[src/rtl/sram_arbiter.sv]
// sram_arbiter: shares one external 256Kx16 async SRAM between the video
// line fetch (read-only, fixed priority) and a host read/write port. A
// starvation guard hands the host a slot after HOST_SLOT back-to-back video
// grants made while the host was waiting. Every output is registered.
module sram_arbiter #(
    parameter int ACCESS_CYCLES = 2,   // 2..15
    parameter int HOST_SLOT     = 8    // 1..255
) (
    input  logic        clk,
    input  logic        reset,
    input  logic        vid_req,
    input  logic [17:0] vid_addr,
    output logic        vid_ack,
    output logic [15:0] vid_rdata,
    input  logic        host_req,
    input  logic        host_we,
    input  logic [17:0] host_addr,
    input  logic [15:0] host_wdata,
    input  logic [1:0]  host_be,
    output logic        host_ack,
    output logic [15:0] host_rdata,
    output logic        busy,
    output logic [17:0] ram_addr,
    input  logic [15:0] ram_din,
    output logic [15:0] ram_dout,
    output logic        ram_ce,
    output logic        ram_oe,
    output logic        ram_we,
    output logic        ram_lb,
    output logic        ram_hb
);

    localparam logic [1:0] S_IDLE   = 2'd0;
    localparam logic [1:0] S_ACCESS = 2'd1;
    localparam logic [1:0] S_DONE   = 2'd2;

    localparam logic [3:0] LAST_CNT = 4'(ACCESS_CYCLES - 1);
    localparam logic [7:0] SLOT_CNT = 8'(HOST_SLOT);

    logic [1:0]  state_q, state_d;
    logic [3:0]  cnt_q, cnt_d;
    logic        host_q, host_d;     // current grant belongs to host
    logic        we_q, we_d;         // current access is a write
    logic [17:0] addr_q, addr_d;
    logic [15:0] dout_q, dout_d;
    logic        ce_q, ce_d, oe_q, oe_d, wen_q, wen_d, lb_q, lb_d, hb_q, hb_d;
    logic        vack_q, vack_d, hack_q, hack_d;
    logic [15:0] vrd_q, vrd_d, hrd_q, hrd_d;
    logic [7:0]  starve_q, starve_d;
    logic        busy_q, busy_d;

    logic        grant_v, grant_h;
    logic        grant_we;
    logic [1:0]  grant_be;

    // Arbitration: video wins unless the host has waited out its slot.
    always_comb begin
        grant_v  = 1'b0;
        grant_h  = 1'b0;
        grant_we = 1'b0;
        grant_be = 2'b11;
        if (state_q == S_IDLE) begin
            grant_v = vid_req && !(host_req && starve_q == SLOT_CNT);
            grant_h = host_req && !grant_v;
        end
        if (grant_h && host_we) begin
            grant_we = 1'b1;
            grant_be = host_be;      // reads always enable both bytes
        end
    end

    // Next-state for the FSM and every registered output.
    always_comb begin
        state_d  = state_q;
        cnt_d    = cnt_q;
        host_d   = host_q;
        we_d     = we_q;
        addr_d   = addr_q;
        dout_d   = dout_q;
        ce_d     = ce_q;
        oe_d     = oe_q;
        wen_d    = wen_q;
        lb_d     = lb_q;
        hb_d     = hb_q;
        vack_d   = 1'b0;
        hack_d   = 1'b0;
        vrd_d    = vrd_q;
        hrd_d    = hrd_q;
        busy_d   = busy_q;
        starve_d = starve_q;

        case (state_q)
            S_IDLE: begin
                if (grant_v || grant_h) begin
                    state_d = S_ACCESS;
                    cnt_d   = 4'd0;
                    busy_d  = 1'b1;
                    host_d  = grant_h;
                    we_d    = grant_we;
                    addr_d  = grant_h ? host_addr : vid_addr;
                    if (grant_h)
                        dout_d = host_wdata;
                    ce_d  = 1'b0;
                    oe_d  = grant_we;
                    wen_d = 1'b1;    // first ACCESS cycle is address setup
                    lb_d  = ~grant_be[0];
                    hb_d  = ~grant_be[1];
                end
            end
            S_ACCESS: begin
                if (cnt_q == LAST_CNT) begin
                    state_d = S_DONE;
                    ce_d    = 1'b1;
                    oe_d    = 1'b1;
                    wen_d   = 1'b1;
                    lb_d    = 1'b1;
                    hb_d    = 1'b1;
                    if (host_q) begin
                        hack_d = 1'b1;
                        if (!we_q)
                            hrd_d = ram_din;
                    end else begin
                        vack_d = 1'b1;
                        vrd_d  = ram_din;
                    end
                end else begin
                    cnt_d = cnt_q + 4'd1;
                    if (we_q)
                        wen_d = 1'b0;
                end
            end
            S_DONE: begin
                state_d = S_IDLE;
                busy_d  = 1'b0;
            end
            default: begin
                state_d = S_IDLE;
                busy_d  = 1'b0;
            end
        endcase

        // Starvation counter only tracks a continuously waiting host.
        if (!host_req || grant_h)
            starve_d = 8'd0;
        else if (grant_v && starve_q != SLOT_CNT)
            starve_d = starve_q + 8'd1;
    end

    // State and output registers; reset aborts any access without an ack.
    always_ff @(posedge clk) begin
        if (reset) begin
            state_q  <= S_IDLE;
            cnt_q    <= 4'd0;
            host_q   <= 1'b0;
            we_q     <= 1'b0;
            addr_q   <= 18'd0;
            dout_q   <= 16'd0;
            ce_q     <= 1'b1;
            oe_q     <= 1'b1;
            wen_q    <= 1'b1;
            lb_q     <= 1'b1;
            hb_q     <= 1'b1;
            vack_q   <= 1'b0;
            hack_q   <= 1'b0;
            vrd_q    <= 16'd0;
            hrd_q    <= 16'd0;
            starve_q <= 8'd0;
            busy_q   <= 1'b0;
        end else begin
            state_q  <= state_d;
            cnt_q    <= cnt_d;
            host_q   <= host_d;
            we_q     <= we_d;
            addr_q   <= addr_d;
            dout_q   <= dout_d;
            ce_q     <= ce_d;
            oe_q     <= oe_d;
            wen_q    <= wen_d;
            lb_q     <= lb_d;
            hb_q     <= hb_d;
            vack_q   <= vack_d;
            hack_q   <= hack_d;
            vrd_q    <= vrd_d;
            hrd_q    <= hrd_d;
            starve_q <= starve_d;
            busy_q   <= busy_d;
        end
    end

    assign vid_ack    = vack_q;
    assign vid_rdata  = vrd_q;
    assign host_ack   = hack_q;
    assign host_rdata = hrd_q;
    assign busy       = busy_q;
    assign ram_addr   = addr_q;
    assign ram_dout   = dout_q;
    assign ram_ce     = ce_q;
    assign ram_oe     = oe_q;
    assign ram_we     = wen_q;
    assign ram_lb     = lb_q;
    assign ram_hb     = hb_q;

endmodule

[config.mk]
export PLATFORM = asap7
export DESIGN_NAME = sram_arbiter
export DESIGN_NICKNAME = d
export VERILOG_FILES = /design/src/rtl/sram_arbiter.sv
export SDC_FILE = /design/constraint.sdc
export NUM_CORES = 1
export LEC_CHECK = 0
export BUFFER_PORTS_ARGS = -buffer_cell BUFx4_ASAP7_75t_R
export CORE_MARGIN = 1.2
export CORE_UTILIZATION = 55
export CORNER = TC
export CTS_CLUSTER_DIAMETER = 25
export CTS_CLUSTER_SIZE = 28
export DETAILED_ROUTE_END_ITERATION = 6
export PLACE_DENSITY = 0.9
export SLEW_MARGIN = 20
export SYNTH_ARGS = -nofsm -noshare
export SYNTH_HDL_FRONTEND = slang
export SYNTH_SLANG_ARGS = --single-unit
[constraint.sdc]
# times in ps, capacitances in fF
create_clock -name clk -period 685 [get_ports clk]
set_input_delay 68.5 -clock clk [delete_from_list [all_inputs] [get_ports clk]]
set_output_delay 68.5 -clock clk [all_outputs]
set_load 2 [all_outputs]
==> metrics, run 1 <==
startpoint types flop; fillers 554; Worst-Skew Late Latency 67 ps; crit path kind flop to flop; M3 Wirelength 602 um; Nets 663; Slowest-stage cell, CP NAND3x1; Final period util 53.8%; Fin. Hold Viols 0; Period minus WS final 368 ps; dpl cells 653; RSZ-0062 raised after global routing false; max cap viols 0; M4 wire length 146 um; M2 Wirelength 453 um; ys async rst share 0%; Critical Path Fanout Max 29; setup slack on the worst flop-to-flop path 317 ps; share of cells above drive strength 1 47.5%; Arrival @ worst endpoint 420 ps; Yosys warnings 1; post-CTS sizing 0; synthesized cell area 60.9 um2; top post-synthesis cells by count 90 x DFFHQNx1, 84 x INVx1, 40 x OA21x2, 39 x OA211x2, 36 x OR3x1; Post-Syn Instances 462; Total Routed Length 1.30 mm; Pre-antenna DRT Iters 4; RR Endpoint ram_addr[12]; CP required 737 ps; CP startpoint state_q[1]; leak pwr 73.3 nW; Avg Inst Size Synth 0.132 um2; cell taking the most area after synthesis DFFHQNx1; Slew Limit Headroom 31.8%; core area 107 um2; Synth cell types 32; Final Cell Area 76.7 um2; Worst-path clk slew 42 ps; vias in the first global route 4403; final worst setup slack 317 ps; Syn Nets 537; Final Util 71.3%; WL per Instance 1.94 um; GRT Util Overall 9.37%; Residual DRC 0; ANT cells 0; Slew Limit Fails 0; DP Worst Slack 297 ps; # H-tree levels 3; vias 4678; DR vias/cell 7.00; Die ar. 167 um2; Crit Reg-Reg Startpoint state_q[1]; setup TNS 0 ps; Area Overhead vs Synth 26.0%; clock skew 6.83 ps; Starting DRT DRC Count 144; Die X 12.9 um; routability cong. 0.585; CP peak stage delay 119 ps; Reg2Reg Depth 4; final setup violation count 0; worst-margin pin slew 218 ps; Initial Utilization 56.6%; most numerous cell in the Yosys netlist DFFHQNx1; Min-Delay Path Class input pin to flop; Max IR drop VDD 2600 uV; # clock sinks 90; area post-placement 75.3 um2; hpwl dp 990 um; Critical Path Sink Type flop; Site Rows 38; register area share after synthesis 43.1%; CTS Hold Buffers Added 0; top-area cell type share of the netlist area 43.1%; CTS max path bufs 2; largest net degree at the start of global routing 36; I/O pin count 149; first-pass GRT wire length 2.05 mm; Cell Chain, Critical Path NAND3x1 -> OR2x2 -> OA21x2 -> OA211x2; Final Non-Filler Cells 668; ys flop type DFFHQNx1; Num CTS Buffers 9; die height 12.9 um; fmax 2.71 GHz; Final ANT Viol Nets 0; PortBufs 148; outcome finished, final reports clean; critical path endpoint ram_addr[12]; CTS tree built; post-synthesis register bit count 90; top post-synthesis cells by area DFFHQNx1 43%, OA211x2 7.5%, OA21x2 6.7%; PD cells 4310 nW/um2; post-CTS setup-driven buffer insertion count 0; CTS root buffer BUFx2; GRT overflow 0
## state kept, by name, indices dropped and copies added (netlist names)
name and count:
host_rdata 16, busy 1, ram_hb 1, vid_ack 1, cnt_q 4, host_q 1
ram_ce 1, ram_addr 18, ram_oe 1, ram_dout 16, starve_q 8, ram_we 1
we_q 1, state_q 2, host_ack 1, vid_rdata 16, ram_lb 1
## layout by cell type (no fill, tap or decap), types with 5 or more instances in the layout
cell and count:
AO21x1 5, BUFx2 10, AND4x1 5, OR3x1 36
OA22x2 16, NOR2x1 35, AND3x1 9, AOI221x1 16
OA21x2 40, INVx1 84, AND2x2 9, OA211x2 39
BUFx4 148, DFFHQNx1 90, NAND2x1 13
## critical path, delay by kind of cell, from the launching register on
kind            cells  cell delay, ps
flops               1              91
simple gates        2             196
compound gates      2              60
## through the flow
stage,power (W),hold WS [ps]
finish,0.000330,26.0
global route,0.000340,19.8
CTS,0.000331,24.3
detailed placement,0.000260,60.5
global placement,0.000258,61.4
floorplan,0.000231,58.8
## logic make-up (layout without fill, tap and decap cells)
family,after synthesis,count (layout),share of synthesized area (%)
compound gates,127,127,26.3
simple gates,123,123,18.8
buf+inv,119,249,11.0
flops,90,90,43.1
xor+xnor,3,3,0.790
## how the worst min path moves through the flow
stage / start / to / slack, ps / depth (start not counted)
finish: ram_din[3] / vid_rdata[3] / 26 / 2
global route: ram_din[0] / vid_rdata[0] / 20 / 2
CTS: ram_din[13] / vid_rdata[13] / 24 / 2
detailed placement: ram_dout[0] / ram_dout[0] / 60 / 1
global placement: ram_dout[8] / ram_dout[8] / 61 / 1
floorplan: ram_dout[0] / ram_dout[0] / 59 / 1
## final cells by class
cell class / instances / area, um2 / share of cell area (%)
Multi-Input combinational cell: 253 / 27.9 / 36.4
Sequential cell: 90 / 26.2 / 34.2
Timing Repair Buffer: 149 / 15.2 / 19.8
Inverter: 85 / 3.73 / 4.87
Tap cell: 76 / 2.22 / 2.89
Clock buffer: 14 / 1.28 / 1.67
Clock inverter: 1 / 0.0729 / 0.0951
## layer usage
layer / vias up / track usage (%) / part of all wire, %
M1: 1825 / - / -
M2: 2396 / 20.0 / 35
M3: 357 / 18.1 / 46
M4: 100 / 3.45 / 11
M5: 0 / 4.49 / 7.1
M6: 0 / 0 / 0
M7: - / 0 / 0
## power by group
part           total (W)  internal [W]  switching, W
registers       0.000173      0.000168    0.00000536
logic          0.0000789     0.0000437     0.0000352
clock network  0.0000782     0.0000292     0.0000490
Note: power is estimated with default switching activity, not from simulation.
==> run 2: changes to the inputs <==
--- a/config.mk
+++ b/config.mk
@@ -5,14 +5,15 @@
 export SDC_FILE = /design/constraint.sdc
 export NUM_CORES = 1
 export LEC_CHECK = 0
+export ABC_AREA = 1
 export BUFFER_PORTS_ARGS = -buffer_cell BUFx4_ASAP7_75t_R
 export CORE_MARGIN = 1.2
-export CORE_UTILIZATION = 55
+export CORE_UTILIZATION = 48
 export CORNER = TC
 export CTS_CLUSTER_DIAMETER = 25
 export CTS_CLUSTER_SIZE = 28
 export DETAILED_ROUTE_END_ITERATION = 6
-export PLACE_DENSITY = 0.9
+export PLACE_DENSITY = 0.83
 export SLEW_MARGIN = 20
 export SYNTH_ARGS = -nofsm -noshare
 export SYNTH_HDL_FRONTEND = slang
==> constraint.sdc (replaced) <==
# times in ps, capacitances in fF
create_clock -name clk -period 310 [get_ports clk]
set_input_delay 31 -clock clk [delete_from_list [all_inputs] [get_ports clk]]
set_output_delay 31 -clock clk [all_outputs]
set_load 2 [all_outputs]
==> metrics, run 2 <==
Yosys warnings 1 (unchanged); total power of the final layout 0.000787 W (+140%); Final ANT Viol Nets 0 (unchanged); Min-Delay Path Class input pin to flop; Nets 820 (+24%); vias in the first global route 5124 (+16%); startpoint types flop; register area share after synthesis 38.7% (-4.4 points); GR peak layer M2; RSZ-0062 raised after global routing false; DP Worst Slack 23.1 ps (-274 ps); first-pass GRT wire length 2.41 mm (+17%); Site Rows 43 (+13%); Total Routed Length 1.46 mm (+13%); Post-Syn Instances 584 (+26%); routability cong. 0.564 (-3.6%); core area 137 um2 (+28%); GRT overflow 0 (unchanged); top post-synthesis cells by count 130 x INVx1, 90 x DFFHQNx1, 63 x NAND2x1, 58 x AO21x1, 49 x AOI21x1; post-CTS setup-driven buffer insertion count 0 (unchanged); GR Util M4 4.25% (+0.80 points); delay-heaviest family, CP simple AND/OR/NAND/NOR gates; Syn Nets 659 (+23%); max cap viols 0 (unchanged); # clock sinks 90 (unchanged); Critical Path Fanout Max 20 (-31%); Avg Inst Size Synth 0.116 um2 (-12%); most common cell after layout, fill and taps aside BUFx4; Synth cell types 27 (-16%); Residual DRC 0 (unchanged); WL per Instance 1.75 um (-9.8%); Starting DRT DRC Count 108 (-25%); CTS max path bufs 2 (unchanged); CTS root buffer BUFx4; leak pwr 82.2 nW (+12%); WP buf/inv 2 (+2); CP peak stage delay 76 ps (-42 ps); Cell Chain, Critical Path INVx1 -> NAND2x1 -> NOR2x1 -> NAND3x1 -> AOI21x1 -> BUFx3 -> NAND2x1 -> NAND2x1 -> AOI21x1; Critical Path Sink Type flop; post-synthesis register bit count 90 (unchanged); CP required 362 ps (-375 ps); Die X 14.3 um (+11%); ys async rst share 0% (unchanged); Pre-antenna DRT Iters 2 (-2); Final period util 93.6% (+40 points); GRT Util Overall 8.80% (-0.56 points); top-area cell type share of the netlist area 38.7% (-4.4 points); synthesized cell area 67.9 um2 (+11%); most numerous cell in the Yosys netlist INVx1; Final Util 63.5% (-7.8 points); Max IR drop VDD 3170 uV (+22%); largest net degree at the start of global routing 37 (+2.8%); Final Cell Area 87.2 um2 (+14%); Slowest-stage cell, CP DFFHQNx1; Period minus WS final 290 ps (-78.2 ps); share of cells above drive strength 1 30.8% (-17 points); max FFs per register 18 (unchanged); die height 14.3 um (+11%); commonest non-fill, non-tap cells in the layout 157 x BUFx4, 129 x INVx1, 90 x DFFHQNx1; Slew Limit Fails 0 (unchanged); ANT cells 0 (unchanged); final setup violation count 0 (unchanged); top post-synthesis cells by area DFFHQNx1 39%, AOI21x1 8.4%, INVx1 8.4%; Num CTS Buffers 9 (unchanged); DR vias/cell 6.29 (-10%); M4 wire length 196 um (+34%); cell taking the most area after synthesis DFFHQNx1; CTS tree built; PD cells 9030 nW/um2 (+110%); M3 Wirelength 631 um (+4.8%); Area Overhead vs Synth 28.4%; Die ar. 204 um2 (+22%); PortBufs 148 (unchanged); Worst-Skew Late Latency 67 ps (about the same); cell mode on critical path NAND2x1; I/O pin count 149 (unchanged); ys flop type DFFHQNx1; # H-tree levels 3 (unchanged); area post-placement 84.0 um2 (+12%); worst-margin pin slew 114 ps (-105 ps); M2 Wirelength 577 um (+27%); hpwl dp 1.14 mm (+15%); vias 5259 (+12%); crit path kind flop to flop; Slew Limit Headroom 64.5% (+33 points); Arrival @ worst endpoint 342 ps (-78 ps); GR Util M2 20.1% (+0.095 points); clock skew 5.74 ps (-1.09 ps); outcome finished, final reports clean; Worst-path clk slew 30 ps (-12 ps); Initial Utilization 49.4% (-7.2 points); M3 GRT Util 15.9% (-2.2 points); setup TNS 0 ps (unchanged); Fin. Hold Viols 0 (unchanged); fmax 3.45 GHz (+27%); final worst setup slack 19.8 ps (-297 ps)
[run 2: routing by layer]
| metal | vias up | part of all wire (%) |
|---|---|---|
| M1 | 2142 | - |
| M2 | 2673 | 39 |
| M3 | 383 | 43 |
| M4 | 61 | 13 |
| M5 | 0 | 3.9 |
| M6 | 0 | 0 |
| M7 | - | 0 |
[run 2: kinds of logic (layout without fill, tap and decap cells)]
| kind of cell | Yosys count | in the layout | synth area share, % |
|---|---|---|---|
| xor gates and xnor gates | 8 | 8 | 1.89 |
| and+or+nand+nor | 162 | 162 | 22.0 |
| AOI/OAI and AO/OA | 156 | 156 | 24.4 |
| DFF | 90 | 90 | 38.7 |
| buffers and inverters | 168 | 334 | 13.1 |
[run 2: worst paths after layout]
check | startpoint | end | slack [ps] | cells past startpoint
setup / recovery | starve_q[3] | ram_addr[16] | 20 | 9
hold / removal | reset | cnt_q[1] | 4 | 2
setup reg to reg | starve_q[3] | ram_addr[16] | 20 | 9
hold reg to reg | ram_dout[5] | ram_dout[5] | 52 | 1
[run 2: worst reg2reg max path: stages, from the launching register on]
cell,delay (ps)
DFFHQNx1,76
INVx1,26
NAND2x1,18
NOR2x1,20
NAND3x1,18
AOI21x1,16
BUFx3,44
NAND2x1,33
NAND2x1,13
AOI21x1,13
[run 2: where the power goes]
part	total (W)	switching [W]	internal [W]
registers	0.000384	0.0000123	0.000372
clock network	0.000197	0.000129	0.0000681
logic	0.000206	0.000109	0.0000968
[run 2: final cells by class]
type | instances | area, um2
inverters | 135 | 5.99
well taps | 86 | 2.51
clock buffers | 10 | 0.991
multi-input cells | 326 | 32.7
flip-flops and latches | 90 | 26.2
clock inverters | 6 | 0.627
repair buffers | 183 | 18.1
fillers | 670 | 50.1
[run 2: metrics by stage]
stage	instances	hold slack, ps
after floorplan	584	27.6
after global placement	799	51.1
after detailed placement	799	51.2
after CTS	836	2.21
after global routing	836	1.75
final	836	4.32
[run 2: what timing repair did]
action	in CTS	in global routing
hold endpoints to repair	19	0
resized for setup	0	0
hold buffers	21	0
==> run 3: changes to the inputs <==
--- a/config.mk
+++ b/config.mk
@@ -14,6 +14,7 @@
 export CTS_CLUSTER_SIZE = 28
 export DETAILED_ROUTE_END_ITERATION = 6
 export PLACE_DENSITY = 0.83
+export RECOVER_POWER = 100
 export SLEW_MARGIN = 20
 export SYNTH_ARGS = -nofsm -noshare
 export SYNTH_HDL_FRONTEND = slang
==> metrics, run 3 (same netlist as run 2, synthesis figures left out) <==
outcome finished, final reports clean; post-CTS setup-driven buffer insertion count 0 (unchanged); Sw Ratio 31.8% (about the same); RSZ-0062 raised after global routing false; final setup violation count 0 (unchanged); Slew Limit Headroom 63.7% (-0.79 points); Critical Path Fanout Max 32 (+60%); vias 5251 (-0.15%); Starting DRT DRC Count 108 (unchanged); Arrival @ worst endpoint 346 ps (+4 ps); Logic pwr share 26.1% (about the same); clock power share 25.1% (about the same); Nets 820 (unchanged); Final period util 95.2% (+1.6 points); Sw Pwr 0.000250 W (about the same); Min-Delay Path Class input pin to flop; I/O pin count 149 (unchanged); M2 Wirelength 580 um (+0.52%); setup slack on the worst flop-to-flop path 15 ps (-5 ps); Worst-Skew Late Latency 67 ps (about the same); Final Util 63.4% (about the same); internal cell power 0.000537 W (about the same); M4 wire length 195 um (-0.51%); startpoint types flop; Pre-antenna DRT Iters 2 (unchanged); hold slack 3.81 ps (-0.507 ps); setup TNS 0 ps (unchanged); Worst-path clk slew 30 ps (about the same); Die X 14.3 um (unchanged); leak pwr 82.0 nW (-0.21%); Num CTS Buffers 9 (unchanged); vias in the first global route 5124 (unchanged); total power of the final layout 0.000787 W (about the same); # H-tree levels 3 (unchanged); Site Rows 43 (unchanged); Critical Path Sink Type flop; DR vias/cell 6.28 (-0.15%); share of cells above drive strength 1 30.7% (-0.13 points); ANT cells 0 (unchanged); die height 14.3 um (unchanged); Total Routed Length 1.46 mm (about the same); Max IR drop VDD 3170 uV (about the same); GRT overflow 0 (unchanged); largest net degree at the start of global routing 37 (unchanged); Slew Limit Fails 0 (unchanged); CP required 361 ps (about the same); PortBufs 148 (unchanged); routability cong. 0.564 (unchanged); CTS root buffer BUFx4; Period minus WS final 295 ps (+4.82 ps); Die ar. 204 um2 (unchanged); M3 Wirelength 631 um (unchanged); Area Overhead vs Synth 28.4% (about the same); first-pass GRT wire length 2.41 mm (unchanged); # clock sinks 90 (unchanged); fillers 670 (unchanged); max cap viols 0 (unchanged); CTS max path bufs 2 (unchanged); hpwl dp 1.14 mm (unchanged); most common cell after layout, fill and taps aside BUFx4; Final ANT Viol Nets 0 (unchanged); commonest non-fill, non-tap cells in the layout 157 x BUFx4, 130 x INVx1, 90 x DFFHQNx1; CTS tree built; Sequential Power Share 48.9% (about the same); PD cells 9030 nW/um2 (about the same); fmax 3.39 GHz (-1.6%); core area 137 um2 (unchanged); max FFs per register 18 (unchanged); worst-margin pin slew 116 ps (+2.54 ps); Residual DRC 0 (unchanged); WL per Instance 1.75 um (about the same); Fin. Hold Viols 0 (unchanged); clock skew 5.74 ps (+0.000340 ps); Initial Utilization 49.4% (unchanged); crit path kind flop to flop; GRT Util Overall 8.80% (unchanged)
## run 3: final timing paths
check | cells after the start | startpoint | endpoint
worst max-delay path | 9 | starve_q[3] | ram_dout[11]
worst min register to register | 1 | ram_dout[5] | ram_dout[5]
worst min-delay path | 2 | reset | cnt_q[1]
worst max register to register | 9 | starve_q[3] | ram_dout[11]
## run 3: through the flow
step / std cells / setup WS, ps / area (um2)
after floorplan: 584 / 41.4 / 67.9
after global placement: 799 / 33.0 / 84.0
after detailed placement: 799 / 23.1 / 84.0
after CTS: 836 / 21.8 / 87.2
after global routing: 836 / 5.66 / 87.1
final: 836 / 15.0 / 87.1
## run 3: final cells by class
| type | count | area (um2) | area share (%) |
|---|---|---|---|
| multi-input combinational | 326 | 32.7 | 37.6 |
| sequential | 90 | 26.2 | 30.1 |
| timing repair buffer | 183 | 18.1 | 20.7 |
| inverter | 135 | 5.98 | 6.86 |
| tap | 86 | 2.51 | 2.88 |
| clock buffer | 10 | 0.991 | 1.14 |
| clock inverter | 6 | 0.627 | 0.720 |
## run 3: worst max-delay path: stages, from the launching register on
cell and delay (ps):
DFFHQNx1 76, INVx1 25, NAND2x1 18, NOR2x1 20
NAND3x1 18, AOI21x1 16, INVx2 13, BUFx4f 47
OAI21x1 21, AOI21x1 16
## run 3: metal layers
layer  part of all wire (%)  GRT usage, %
M2                       40          20.1
M3                       43          15.9
M4                       13          4.25
M5                      3.8          2.98
M6                        0             0
M7                        0             0
## run 3: what timing repair did
| action | in CTS | in global routing |
|---|---|---|
| hold endpoints to repair | 19 | 0 |
| resized for setup | 0 | 0 |
| hold buffers | 21 | 0 |
## run 3: power by group through the flow
stage               registers [W]  clock network (W)  logic (W)
floorplan                0.000398                  0   0.000132
global placement         0.000399                  0   0.000199
detailed placement       0.000399                  0   0.000202
CTS                      0.000385           0.000200   0.000207
global route             0.000386           0.000209   0.000216
finish                   0.000384           0.000197   0.000205
